[src/rtl/rs_slot_tracker_pkg.sv]
// Shared sizing and types for the reservation-station slot tracker.
package rs_slot_tracker_pkg;
    localparam int RS_SIZE = 32;
    localparam int IDX_W   = $clog2(RS_SIZE);
    localparam int CNT_W   = $clog2(RS_SIZE + 1);

    typedef logic [IDX_W-1:0]   rs_idx_t;
    typedef logic [RS_SIZE-1:0] rs_mask_t;
    typedef logic [CNT_W-1:0]   rs_cnt_t;
endpackage

[src/rtl/rs_slot_tracker_binary_to_onehot.sv]
// Combinational binary-index to one-hot slot decoder; exact inverse of onehot_to_binary_RS.
module binary_to_onehot_RS #(
    parameter int N = 32,
    localparam int IDX_W = $clog2(N)
) (
    input  logic [IDX_W-1:0] bin,
    output logic [N-1:0]     oh,
    output logic             in_range
);
    assign in_range = (32'(bin) < N);

    // An out-of-range index decodes to an all-zero mask.
    for (genvar gi = 0; gi < N; gi++) begin : g_dec
        assign oh[gi] = in_range && (32'(bin) == gi);
    end
endmodule

[src/rtl/rs_slot_tracker.sv]
// RS occupancy bitmap: decodes alloc/free indices, applies only legal ops, tracks count and a sticky error.
module rs_slot_tracker
    import rs_slot_tracker_pkg::*;
(
    input  logic               clock,
    input  logic               reset_n,
    input  logic               flush,
    input  logic               alloc_en,
    input  logic [IDX_W-1:0]   alloc_idx,
    input  logic               free_en,
    input  logic [IDX_W-1:0]   free_idx,
    output logic [RS_SIZE-1:0] busy,
    output logic [RS_SIZE-1:0] alloc_oh,
    output logic [RS_SIZE-1:0] free_oh,
    output logic [CNT_W-1:0]   count,
    output logic               full,
    output logic               empty,
    output logic               err
);
    rs_mask_t alloc_mask, free_mask;
    logic     alloc_in_range, free_in_range;
    logic     alloc_ok, free_ok, same_slot;

    rs_mask_t busy_reg, busy_next;
    rs_mask_t alloc_oh_reg, alloc_oh_next;
    rs_mask_t free_oh_reg, free_oh_next;
    rs_cnt_t  count_reg, count_next;
    logic     err_reg, err_next;

    binary_to_onehot_RS #(.N(RS_SIZE)) u_alloc_dec (
        .bin      (alloc_idx),
        .oh       (alloc_mask),
        .in_range (alloc_in_range)
    );

    binary_to_onehot_RS #(.N(RS_SIZE)) u_free_dec (
        .bin      (free_idx),
        .oh       (free_mask),
        .in_range (free_in_range)
    );

    // A slot freed this cycle may be re-allocated in the same cycle.
    assign free_ok   = free_en && free_in_range && (|(free_mask & busy_reg));
    assign same_slot = free_ok && (free_idx == alloc_idx);
    assign alloc_ok  = alloc_en && alloc_in_range && (!(|(alloc_mask & busy_reg)) || same_slot);

    always_comb begin
        busy_next     = busy_reg;
        alloc_oh_next = '0;
        free_oh_next  = '0;
        count_next    = count_reg;
        err_next      = err_reg;
        if (flush) begin
            busy_next  = '0;
            count_next = '0;
        end else begin
            alloc_oh_next = alloc_ok ? alloc_mask : '0;
            free_oh_next  = free_ok  ? free_mask  : '0;
            busy_next     = (busy_reg & ~free_oh_next) | alloc_oh_next;
            count_next    = count_reg + CNT_W'(alloc_ok) - CNT_W'(free_ok);
            err_next      = err_reg | (alloc_en && !alloc_ok) | (free_en && !free_ok);
        end
    end

    always_ff @(posedge clock or negedge reset_n) begin
        if (!reset_n) begin
            busy_reg     <= '0;
            alloc_oh_reg <= '0;
            free_oh_reg  <= '0;
            count_reg    <= '0;
            err_reg      <= 1'b0;
        end else begin
            busy_reg     <= busy_next;
            alloc_oh_reg <= alloc_oh_next;
            free_oh_reg  <= free_oh_next;
            count_reg    <= count_next;
            err_reg      <= err_next;
        end
    end

    assign busy     = busy_reg;
    assign alloc_oh = alloc_oh_reg;
    assign free_oh  = free_oh_reg;
    assign count    = count_reg;
    assign err      = err_reg;
    assign full     = (count_reg == CNT_W'(RS_SIZE));
    assign empty    = (count_reg == '0);

    a_count_matches: assert property (@(posedge clock) disable iff (!reset_n)
        count_reg == CNT_W'($countones(busy_reg)));
    a_alloc_onehot: assert property (@(posedge clock) disable iff (!reset_n) $onehot0(alloc_oh_reg));
    a_free_onehot:  assert property (@(posedge clock) disable iff (!reset_n) $onehot0(free_oh_reg));
endmodule

[config.mk]
export PLATFORM = asap7
export DESIGN_NAME = rs_slot_tracker
export DESIGN_NICKNAME = d
export VERILOG_FILES = /design/src/rtl/rs_slot_tracker_pkg.sv /design/src/rtl/rs_slot_tracker_binary_to_onehot.sv /design/src/rtl/rs_slot_tracker.sv
export SDC_FILE = /design/constraint.sdc
export NUM_CORES = 1
export LEC_CHECK = 0
export BUFFER_PORTS_ARGS = -buffer_cell BUFx2_ASAP7_75t_R
export CAP_MARGIN = 40
export CORE_MARGIN = 3
export CORE_UTILIZATION = 45
export CORNER = TC
export DETAILED_ROUTE_END_ITERATION = 8
export PLACE_DENSITY = 0.68
export SLEW_MARGIN = 20
export SYNTH_ARGS = -nofsm -noshare
export SYNTH_HDL_FRONTEND = slang
export SYNTH_HIERARCHICAL = 1
export SYNTH_MINIMUM_KEEP_SIZE = 0
export SYNTH_SLANG_ARGS = --single-unit
export TNS_END_PERCENT = 30
[constraint.sdc]
# times in ps, capacitances in fF
create_clock -name clock -period 660 [get_ports clock]
set_input_delay 66 -clock clock [delete_from_list [all_inputs] [get_ports clock]]
set_output_delay 66 -clock clock [all_outputs]
set_load 1 [all_outputs]
# Yosys cells after proc, flatten, opt, wreduce, memory -nomap -nowiden
# Cells that the tools add are included.
# Widths: inputs -> output; s select.
dict set report op_classes {
  n_addsub 2
  eq_ne 64
  n_mux 6
  n_bitwise 7
  n_reduce_logical 14
}
# operator count
set op_table {}
lappend op_table {{$eq 5x5->1 const B} 32}
lappend op_table {{$mux 32} 5}
lappend op_table {{$and 32x32->32} 3}
lappend op_table {{$eq 5x4->1 const B} 16}
lappend op_table {{$reduce_or 32->1} 2}
lappend op_table {{$eq 5x3->1 const B} 8}
lappend op_table {{$not 32->32} 1}
lappend op_table {{$or 32x32->32} 1}
lappend op_table {{$eq 5x2->1 const B} 4}
lappend op_table {{$eq 5x1->1 const B} 2}
lappend op_table {{$logic_not 5->1} 2}
lappend op_table {{$add 6x1->6} 1}
lappend op_table {{$eq 6x6->1 const B} 1}
lappend op_table {{$logic_not 6->1} 1}
lappend op_table {{$mux 6} 1}
lappend op_table {{$sub 6x1->6} 1}
lappend op_table {{$eq 5x5->1} 1}
lappend op_table {{$logic_and 1x1->1} 5}
lappend op_table {{$logic_not 1->1} 3}
lappend op_table {{$or 1x1->1} 2}
lappend op_table {{$logic_or 1x1->1} 1}
dict set report totals {
  regBits 103
  out_inout_bits 105
}

# Logic depth before layout (Yosys ltp)
# Gate-level depths: netlist (run 1).
dict set report logic_depth {
  depth_word 11
  depth_mapped 17
}

# Modules after synthesis
# Netlist (run 1), hierarchy kept.
# mod instances cells_each area_per_inst_um2 seq_area_each_um2
set by_module_without_submodules {}
lappend by_module_without_submodules {rs_slot_tracker 1 443 68.774 39.045}
lappend by_module_without_submodules {binary_to_onehot_RS 2 52 6.663 0.000}

# Worst setup path after synthesis (run 1)
# OpenSTA, ideal clock, no wires.
dict set report synth_path {
  path_kind {input to register}
  start {input free_idx[4]}
  end {register count_reg[4] (netlist: count[4])}
  setup_ps 18.8
  arrival_ps 504.9
  slack_ps 136.3
  cell_stages 16
  path_buffers 5
  path_cell_list {BUFx6f -> BUFx4f -> AND5x2 -> AO22x1 -> OR4x1 -> OR4x1 -> AND3x1 -> BUFx3 -> BUFx3 -> BUFx2 -> AND2x2 -> FAx1 -> NOR2x1 -> AO21x1 -> XNOR2x2 -> AND2x2}
}
dict set report synth_between {
  elab_chain_cells 10
  elab_cells_between_ends 42
  classes_between {add/sub (2); eq/ne (32); mux (1); bitwise (1); reduce/logical (6)}
}
# item line_no
set synth_lines {}
lappend synth_lines {{start, declared} rs_slot_tracker.sv:11} ;# input logic [IDX_W-1:0] free_idx,
lappend synth_lines {{$eq 5x5->1 *} rs_slot_tracker_binary_to_onehot.sv:14} ;# assign oh[gi] = in_range && (32'(bin) == gi);
lappend synth_lines {{via free_mask[18]} rs_slot_tracker.sv:20} ;# rs_mask_t alloc_mask, free_mask;
lappend synth_lines {{$and 32x32->32 *} rs_slot_tracker.sv:43} ;# assign free_ok = free_en && free_in_range && (|(free_mask & busy_reg));
lappend synth_lines {{$reduce_or 32->1 *} rs_slot_tracker.sv:43}
lappend synth_lines {{$logic_and 1x1->1 *} rs_slot_tracker.sv:43}
lappend synth_lines {{$logic_and 1x1->1} rs_slot_tracker.sv:44} ;# assign same_slot = free_ok && (free_idx == alloc_idx);
lappend synth_lines {{$logic_or 1x1->1} rs_slot_tracker.sv:45} ;# assign alloc_ok = alloc_en && alloc_in_range && (!(|(alloc_mask & busy_reg)) || same_slot);
lappend synth_lines {{$logic_and 1x1->1} rs_slot_tracker.sv:45}
lappend synth_lines {{$add 6x1->6} rs_slot_tracker.sv:60} ;# count_next = count_reg + CNT_W'(alloc_ok) - CNT_W'(free_ok);
lappend synth_lines {{$sub 6x1->6 *} rs_slot_tracker.sv:60}
lappend synth_lines {{$mux 6 *} rs_slot_tracker.sv:53} ;# if (flush) begin
lappend synth_lines {{via count_next[4]} rs_slot_tracker.sv:27} ;# rs_cnt_t count_reg, count_next;
lappend synth_lines {{end signal, assigned} rs_slot_tracker.sv:76} ;# count_reg <= count_next;
lappend synth_lines {{end, declared} rs_slot_tracker.sv:27}
# The timed path passes the listed nets; every way through them passes the cells marked *.
# A chain may end at the register's enable or synchronous reset.

# Worst setup path after layout (run 1)
dict set report layout_path {
  start {input free_idx[4]}
  end {register count_reg[4] (netlist: count[4])}
}
dict set report layout_between {
  elab_chain_cells 10
  elab_cells_between_ends 42
  classes_between {add/sub (2); eq/ne (32); mux (1); bitwise (1); reduce/logical (6)}
}
# item line_no
set layout_lines {}
lappend layout_lines {{$eq 5x4->1 *} rs_slot_tracker_binary_to_onehot.sv:14}
lappend layout_lines {{via free_mask[8]} rs_slot_tracker.sv:20}
lappend layout_lines {{$and 32x32->32 *} rs_slot_tracker.sv:43}
lappend layout_lines {{$reduce_or 32->1 *} rs_slot_tracker.sv:43}
lappend layout_lines {{$logic_and 1x1->1 *} rs_slot_tracker.sv:43}
lappend layout_lines {{$logic_and 1x1->1} rs_slot_tracker.sv:44}
lappend layout_lines {{$logic_or 1x1->1} rs_slot_tracker.sv:45}
lappend layout_lines {{$logic_and 1x1->1} rs_slot_tracker.sv:45}
lappend layout_lines {{$add 6x1->6} rs_slot_tracker.sv:60}
lappend layout_lines {{$sub 6x1->6 *} rs_slot_tracker.sv:60}
lappend layout_lines {{$mux 6 *} rs_slot_tracker.sv:53}
lappend layout_lines {{via count_next[4]} rs_slot_tracker.sv:27}
# Marks and branches as above.

==> summary.txt, run 1 <==
Worst setup path
  • Crit-path max FO: 20
  • Depth of the most critical reg-to-reg path: 12
  • RR Endpoint: count[4]
  • Delay-heaviest family, CP: simple AND/OR/NAND/NOR gates
  • Max stage delay on crit path: 47 ps
  • CP Class: in -> reg
  • Startpoint types: primary input
  • Worst r2r src: busy[22]
  • Worst EP arrival: 556 ps
  • WP buf/inv: 1
  • R2R Setup Slk: 195 ps
  • CP Cell Sequence: BUFx2 -> NOR2x1 -> AND3x1 -> AO22x1 -> OR4x1 -> OR4x1 -> AOI21x1 -> XOR2x1 -> OR2x2 -> FAx1 -> NOR2x1 -> AO21x1 -> XNOR2x2 -> AND2x2
  • CP required: 710 ps
  • CP max stage cell: AOI21x1
  • Critical path endpoint category: flop

Clock network
  • CTS Sinks: 103
  • CTS clk-pin slew, worst paths: 32 ps
  • TritonCTS Buffers: 9
  • CTS Root Cell: BUFx4
  • CTS H-tree lvls: 3
  • Clock Path Buffers: 2
  • Post-cts hold buffer count: 0
  • Post-CTS Setup Repair Bufs: 0
  • Worst-Skew Late Latency: 69 ps
  • CTS tree: done
  • Gates resized, CTS repair: 0

Synthesis
  • Most frequent cell after synthesis: DFFASRHQNx1
  • Library cells used by synthesis: 37
  • Top cells by area, synth: DFFASRHQNx1 48%, AND3x1 4.7%, AND2x2 4.6%
  • YS warnings: 34
  • Area fraction of the dominant cell type after synthesis: 0.476
  • Yosys reg bits: 103
  • Post-synthesis cell area: 82.1 sq um
  • Cells after synthesis: 547
  • Synth area leader: DFFASRHQNx1
  • Top cells by count, synth: 103 x DFFASRHQNx1, 73 x INVx1, 44 x AND3x1
  • Commonest register cell after synthesis: DFFASRHQNx1
  • Syn Area/Cell: 0.150 sq um
  • Sequential-to-total area share from yosys stat: 0.476
  • Synth async-reset ratio: 1.00

Layout
  • Fraction of layout cells with a size suffix above 1: 0.347
  • Final Util: 0.540
  • Fin cells: 845
  • Antenna cell count: 0
  • Nets: 758
  • Area Growth Syn to Fin: 16.9%

Run
  • Maxcap violations: 0

Route
  • ANT nets after route: 0
  • Wire length per cell: 2.67 um
  • Vias: 6118
  • Routed wire length: 2.25 mm
  • 1st-pass router iterations: 4
  • DR WL M4: 365 um
  • Top Layer Used: M5
  • Initial drt markers: 271
  • Wl on M2: 706 um
  • DRC: 0
  • Vias per cell: 7.24
  • M3 wire length: 1.06 mm

Floorplanning
  • Die X: 19.5 um
  • Die Y: 19.5 um
  • Die area: 381 sq um
  • Boundary Pins: 120
  • Initial Util: 0.462
  • Core Rows: 49
  • Core Area: 178 sq um

STA
  • Final hold violations: 0
  • Final min period: 506 ps
  • Setup ws final: 154 ps
  • Relative slew slack: 0.242
  • Clock skew: 5.22 ps
  • Setup TNS: 0 ps
  • Slew Limit Fails: 0
  • # setup viols final: 0
  • RSZ-0062 raised after global routing: no
  • Fin crit share: 0.767
  • Worst Tran Pin Value: 243 ps
  • Max frequency: 1980 MHz

Pwr
  • Cell area power density: 2560 mW/mm^2
  • Worst VDD drop: 0.871 mV
  • Total power draw: 246 uW
  • Leak pwr: 70.5 nW

Place
  • Buffers on Ports: 119
  • HPWL Detailed: 1.77 mm
  • Pre-CTS WS: 86.7 ps
  • Placer congestion estimate: 0.602
  • Cells after DPL: 829

Status
  • Outcome: finished clean

GRT
  • GRT overflow: 0
  • Number of global-route vias before repair: 5544
  • Gr usage total: 0.0699
  • First-pass GRT wire length: 3.34 mm
  • Largest net degree at the start of global routing: 71

Worst hold path
  • Path type of the worst min-delay path: in -> async
routing by layer:
| layer | GRT usage | vias up |
|---|---|---|
| M3 | 0.135 | 557 |
| M4 | 0.0456 | 89 |
| M2 | 0.138 | 3320 |
| M5 | 0.0250 | 0 |
| M1 | - | 2152 |
| M6 | 0 | 0 |
| M7 | 0 | - |
how the worst max path moves through the flow:
stage,startpoint,endpoint,depth (start not counted)
after floorplan,free_idx[4],count[4],16
after global placement,free_idx[4],count[4],14
after detailed placement,free_idx[4],count[4],14
after CTS,free_idx[4],count[4],14
after global routing,free_idx[4],count[4],14
final,free_idx[4],count[4],14
report_power, final:
group	total, mW	internal [mW]	leakage, nW	switching [mW]
registers	0.102	0.101	14.5	0.00120
logic	0.0377	0.0101	53.7	0.0275
clock network	0.106	0.0415	2.21	0.0644
total	0.246	0.153	70.5	0.0932
through the flow:
| stage | instance area, sq um | hold WS (ps) |
|---|---|---|
| after floorplan | 86.6 | 44.8 |
| after global placement | 93.4 | 68.0 |
| after detailed placement | 94.0 | 69.0 |
| after CTS | 96.0 | 7.72 |
| after global routing | 96.0 | 5.39 |
| final | 96.0 | 7.02 |
logic make-up (layout without fill, tap and decap cells):
kind of cell    count (synthesis)  in the layout  synth area share
simple gates                  203            203             0.258
buf+inv                       156            254             0.134
flops                         103            103             0.476
compound gates                 72             72             0.110
xor+xnor                        9              9            0.0178
other cells                     3            105           0.00160
fa+ha+maj                       1              1           0.00249
cell usage in the layout, fill, tap and decap left out, types with 9 or more instances in the layout:
cell / count
BUFx2: 118
TIEHIx1: 105
DFFASRHQNx1: 103
INVx1: 72
AND3x1: 44
AND2x2: 43
NAND2x1: 33
AO32x1: 32
INVx2: 24
AND4x1: 23
INVx3: 19
AND5x1: 19
AO22x1: 17
AOI22x1: 16
AND4x2: 12
BUFx4: 9
final cells by class:
| class | count | area (sq um) |
|---|---|---|
| Clock buffer | 11 | 1.33 |
| Clock inverter | 5 | 0.656 |
| Fill cell | 969 | 81.9 |
| Inverter | 115 | 6.08 |
| Multi-Input combinational cell | 285 | 31.9 |
| Sequential cell | 103 | 39.0 |
| Tap cell | 98 | 2.86 |
| Tie cell | 105 | 4.59 |
| Timing Repair Buffer | 123 | 9.51 |
(Power assumes the default switching activity.)
==> run 2: changes to the inputs <==
PLACE_DENSITY = 0.71   (was 0.68)
clock period = 450 ps   (was 660 ps; I/O delays follow)
==> run 2 against run 1 <==
Via count up 6.1%. Utilization rose by 4.4 points. Sequential cell count is the same. Total power grew 46%. Count of clock-buffer cells in the layout rose by 1. Global-route usage rose by 0.33 points. Critical endpoint is now count[2]. Sequential power grew 48%. Clock power is 36% higher. Worst setup slack worse by 130 ps. Final area up 8.2%. Cell count rose by 11%.
==> summary.txt, run 2 (synthesis results as in run 1) <==
Status
  • Outcome: finished clean

Floorplanning
  • Die X: 19.5 um
  • Die Y: 19.5 um
  • Die area: 381 sq um
  • Core Area: 178 sq um
  • Core Rows: 49
  • Initial Util: 0.462
  • Boundary Pins: 120

Layout
  • Fraction of layout cells with a size suffix above 1: 0.418
  • FF/Latch Area: 39.0 sq um
  • # fillers: 985
  • Final Util: 0.584
  • Commonest non-fill, non-tap cells in the layout: 123 x BUFx2, 105 x TIEHIx1, 103 x DFFASRHQNx1
  • Nets: 851
  • Multi-input logic area: 32.0 sq um
  • Fin cells: 936
  • Most common cell after layout, fill and taps aside: BUFx2
  • Antenna cell count: 0
  • Area Growth Syn to Fin: 26.5%

Pwr
  • Seq pwr share: 0.418
  • Worst VDD drop: 1.40 mV
  • Net load switching power: 131 uW
  • Leak pwr: 85.5 nW
  • Sw Share: 0.364
  • Cell area power density: 3470 mW/mm^2
  • Clock network power share: 0.400
  • Logic pwr share: 0.182
  • P_int: 229 uW

Clock network
  • CTS clk-pin slew, worst paths: 29 ps
  • TritonCTS Buffers: 9
  • Clock Path Buffers: 2
  • Worst-Skew Late Latency: 68 ps
  • Post-CTS Setup Repair Bufs: 0
  • CTS tree: done
  • CTS H-tree lvls: 3
  • CTS Sinks: 103
  • CTS Root Cell: BUFx4

Route
  • Wire length per cell: 2.53 um
  • Vias per cell: 6.93
  • Vias: 6490
  • ANT nets after route: 0
  • DRC: 0
  • Routed wire length: 2.37 mm
  • 1st-pass router iterations: 4
  • Initial drt markers: 214

Worst setup path
  • CP required: 501 ps
  • CP max stage cell: DFFASRHQNx1
  • Worst EP arrival: 478 ps
  • WP buf/inv: 2
  • Critical path endpoint category: flop
  • Delay-heaviest family, CP: simple AND/OR/NAND/NOR gates
  • R2R Setup Slk: 22 ps
  • CP Class: reg -> reg
  • Startpoint types: flop
  • CP Cell Sequence: INVx3 -> AO22x1 -> OR4x1 -> OR4x1 -> BUFx3 -> AOI21x1 -> XOR2x1 -> OR2x2 -> FAx1 -> XNOR2x2 -> XNOR2x2 -> AND2x2
  • Max stage delay on crit path: 66 ps
  • Crit-path max FO: 4

STA
  • Clock skew: 5.16 ps
  • Final hold violations: 0
  • Fin crit share: 0.950
  • Final min period: 428 ps
  • Slew Limit Fails: 0
  • # setup viols final: 0
  • Relative slew slack: 0.260
  • RSZ-0062 raised after global routing: no
  • Worst hold slack: 5.38 ps
  • Worst Tran Pin Value: 237 ps
  • Setup TNS: 0 ps
  • Max frequency: 2340 MHz

Worst hold path
  • Path type of the worst min-delay path: in -> reg

GRT
  • GRT overflow: 0
  • Grt peak-use layer: M3
  • Largest net degree at the start of global routing: 71
  • GR Layer Usage M2: 0.140
  • Gr usage total: 0.0732
  • M4 usage: 0.0371
  • Number of global-route vias before repair: 6040
  • First-pass GRT wire length: 3.50 mm
  • GR Util M3: 0.152

Place
  • Buffers on Ports: 119
  • Placer congestion estimate: 0.618
  • HPWL Detailed: 1.91 mm
  • Cells after DPL: 918

Run
  • Maxcap violations: 0
run 2: cell types whose count changed in the layout (fill, tap and decap cells not counted), moves of 3 or more:
cell / previous run / this run
BUFx3: 3 / 87
INVx3: 19 / 16
BUFx6f: 0 / 6
BUFx2: 118 / 123
run 2: per-stage QoR:
stage / instance area [sq um] / setup WS, ps / total power, mW
6_report: 104 / 22.3 / 0.360
5_1_grt: 104 / 11.9 / 0.373
4_1_cts: 104 / 26.5 / 0.361
3_5_place_dp: 102 / -34.3 / 0.220
3_3_place_gp: 102 / -25.2 / 0.218
2_1_floorplan: 87.6 / -15.2 / 0.204
run 2: power by group through the flow:
stage               logic [mW]  registers [mW]  clock network [mW]
detailed placement      0.0640           0.156                   0
floorplan               0.0490           0.155                   0
finish                  0.0656           0.151               0.144
CTS                     0.0646           0.150               0.146
global placement        0.0620           0.156                   0
global route            0.0684           0.150               0.154
run 2: worst paths after layout:
check	startpoint	end	depth (start not counted)
worst max register to register	busy[22]	count[2]	12
worst min-delay path	flush	count[5]	3
worst min register to register	err	err	2
max in group asynchronous	reset_n	alloc_oh[4]	5
worst max-delay path	busy[22]	count[2]	12
min in group asynchronous	reset_n	free_oh[24]	3
run 2: per-layer routing:
layer | vias to the layer above | wire, um
M1 | 2336 | -
M2 | 3497 | 709
M3 | 558 | 1190
M4 | 99 | 351
M5 | 0 | 114
M6 | 0 | 0
M7 | - | 0
run 2: layout make-up:
cell class,instances,area share
clock buffer,12,0.0132
clock inverter,2,0.00183
inverter,115,0.0587
multi-input combinational,285,0.308
sequential,103,0.376
tap,98,0.0275
tie,105,0.0442
timing repair buffer,216,0.170
run 2: worst register-to-register path, stage delays in order (launching register included):
cell	delay, ps
DFFASRHQNx1	66
INVx3	15
AO22x1	31
OR4x1	39
OR4x1	44
BUFx3	23
AOI21x1	17
XOR2x1	16
OR2x2	28
FAx1	39
XNOR2x2	45
XNOR2x2	28
AND2x2	19
run 2: repair_timing:
action                                 CTS  global route
hold buffers                             4             0
resized for setup                        0             0
endpoints found under the hold margin   33             0
==> run 3: changes to the inputs <==
SYNTH_HIERARCHICAL = default   (was 1)
SYNTH_MINIMUM_KEEP_SIZE = default   (was 0)
==> run 3 against run 2 <==
The flow now finishes with violations (negative setup slack). Non-clock buffer count down 30. Synthesized area down 1.8%. Global-route usage down 0.14 points. Critical path type unchanged. Highest routed layer unchanged.
==> summary.txt, run 3 <==
Status
  • Outcome: finished with violations
  • Failing checks: negative setup slack

STA
  • Final hold violations: 0
  • # setup viols final: 2
  • Setup ws final: -9.07 ps
  • RSZ-0062 raised after global routing: yes
  • Worst Tran Pin Value: 124 ps
  • Setup TNS: -12.1 ps
  • Max frequency: 2180 MHz
  • Relative slew slack: 0.614
  • Slew Limit Fails: 0
  • Fin crit share: 1.02
  • Final min period: 459 ps
  • Clock skew: 5.88 ps

Synthesis
  • Post-synthesis cell area: 80.6 sq um
  • Top cells by area, synth: DFFASRHQNx1 48%, AND2x2 8.2%, INVx1 6.5%
  • Commonest register cell after synthesis: DFFASRHQNx1
  • Cells after synthesis: 588
  • YS warnings: 1
  • XOR/XNOR Fraction of Synth Area: 0.0199
  • Top cells by count, synth: 119 x INVx1, 103 x DFFASRHQNx1, 76 x AND2x2
  • Sequential-to-total area share from yosys stat: 0.484
  • Yosys reg bits: 103
  • Simple-gate share of the synthesized area: 0.282
  • Syn Area/Cell: 0.137 sq um
  • Most frequent cell after synthesis: INVx1
  • Library cells used by synthesis: 37
  • Complex-gate fraction of the synthesized area: 0.113
  • Area fraction of the dominant cell type after synthesis: 0.484
  • Synth async-reset ratio: 1.00
  • Largest family of logic cells by synthesized area: simple AND/OR/NAND/NOR gates
  • Adder-Cell Fraction of Synth Area: 0.00253
  • Synth area leader: DFFASRHQNx1

GRT
  • Gr usage total: 0.0717
  • Largest net degree at the start of global routing: 58
  • Number of global-route vias before repair: 5817
  • First-pass GRT wire length: 3.41 mm
  • GRT overflow: 0

Layout
  • Area Growth Syn to Fin: 27.6%
  • Most common cell after layout, fill and taps aside: BUFx2
  • Final Util: 0.595
  • Post-route cell area: 103 sq um
  • Fin cells: 956
  • Nets: 871
  • Fraction of layout cells with a size suffix above 1: 0.383
  • Commonest non-fill, non-tap cells in the layout: 122 x BUFx2, 115 x INVx1, 103 x DFFASRHQNx1, 103 x TIEHIx1, 73 x AND2x2
  • Antenna cell count: 0

Floorplanning
  • Die X: 19.4 um
  • Die Y: 19.4 um
  • Core Rows: 48
  • Die area: 376 sq um
  • Boundary Pins: 120
  • Core Area: 173 sq um
  • Initial Util: 0.467

Route
  • ANT nets after route: 0
  • Wire length per cell: 2.41 um
  • Vias: 6481
  • Initial drt markers: 217
  • Routed wire length: 2.30 mm
  • Vias per cell: 6.78
  • 1st-pass router iterations: 4
  • DRC: 0

Place
  • Placer congestion estimate: 0.670
  • Area post-placement: 100 sq um
  • HPWL Detailed: 1.84 mm
  • Cells after DPL: 936
  • Buffers on Ports: 119

Worst setup path
  • CP required: 501 ps
  • WP buf/inv: 1
  • Critical path endpoint category: flop
  • R2R Setup Slk: -9 ps
  • Crit-path max FO: 3
  • Delay-heaviest family, CP: simple AND/OR/NAND/NOR gates
  • Max stage delay on crit path: 67 ps
  • CP Class: reg -> reg
  • CP max stage cell: DFFASRHQNx1
  • CP Cell Sequence: INVx1 -> AND3x1 -> OA211x2 -> OR5x1 -> OR4x1 -> OA211x2 -> OA21x2 -> NOR2x2 -> OAI21x1 -> FAx1 -> XNOR2x2 -> XNOR2x2 -> AND2x2
  • WP depth: 13
  • Depth of the most critical reg-to-reg path: 13
  • Startpoint types: flop
  • Worst EP arrival: 510 ps

Pwr
  • Cell area power density: 3990 mW/mm^2
  • Leak pwr: 80.4 nW
  • Worst VDD drop: 1.59 mV
  • Total power draw: 410 uW

Clock network
  • CTS tree: done
  • CTS clk-pin slew, worst paths: 30 ps
  • CTS Root Cell: BUFx4
  • CTS H-tree lvls: 3
  • Clock Path Buffers: 2
  • Gates resized, CTS repair: 0
  • Post-CTS Setup Repair Bufs: 0
  • CTS Sinks: 103
  • Worst-Skew Late Latency: 68 ps
  • TritonCTS Buffers: 9

Worst hold path
  • Path type of the worst min-delay path: in -> async

Run
  • Maxcap violations: 0
==> run 3: changes by cell type after synthesis, moves of 13 or more <==
cell / delta
OR3x1: +20
INVx1: +46
AO22x1: -17
OR4x1: +13
AOI22x1: -13
AND2x2: +33
AND5x1: -13
INVx3: -17
INVx2: -22
==> run 3: report_power, final <==
part           total (mW)  switching (mW)  leakage [nW]  internal (mW)
Clock               0.152          0.0927          2.16         0.0594
Sequential          0.161         0.00627          14.6          0.155
Combinational      0.0971          0.0562          63.6         0.0408
==> run 3: repair_timing <==
action / 4_1_cts / 5_1_grt
endpoints found under the hold margin: 1 / 21
endpoints found under the setup margin: 1 / 2
hold buffers: 1 / 2
pin swaps: 1 / 0
==> run 3: cells by family after synthesis <==
group	Yosys count
AO/OA/AOI/OAI	76
flip-flops	103
other	1
XOR/XNOR	10
adder cells (fa/ha/maj)	1
buffers and inverters	152
AND/OR/NAND/NOR	245
==> run 3: per-stage QoR <==
stage | hold WS [ps] | setup slack [ps]
floorplan | 23.8 | -18.2
global placement | 67.9 | -19.6
detailed placement | 68.1 | -28.7
CTS | 1.09 | -4.52
global route | 1.20 | -17.7
finish | 3.82 | -9.07
==> run 3: worst paths after layout <==
check | start | end
setup / recovery | busy[19] | count[2]
hold / removal | reset_n | count[0]
max in group asynchronous | reset_n | err
min in group clock | flush | count[0]
setup reg to reg | busy[19] | count[2]
hold reg to reg | err | err
==> run 3: final cells by class <==
class	count	area [sq um]
Clock buffer	12	1.34
Inverter	120	5.37
Tie cell	103	4.51
Sequential cell	103	39.0
Clock inverter	4	0.846
Tap cell	96	2.80
Timing Repair Buffer	186	15.0
Fill cell	920	70.0
Multi-Input combinational cell	332	34.0
==> run 3: per-layer routing <==
layer  GRT usage  wire [um]  up-vias
M1             -          -     2378
M2         0.141        711     3415
M3         0.141       1080      582
M4        0.0450        395      106
M5        0.0242        112        0
M6             0          0        0
M7             0          0        -
==> run 3: worst min-delay path, delay by kind of cell <==
family	cells	cell delay, ps
buffers and inverters	3	58
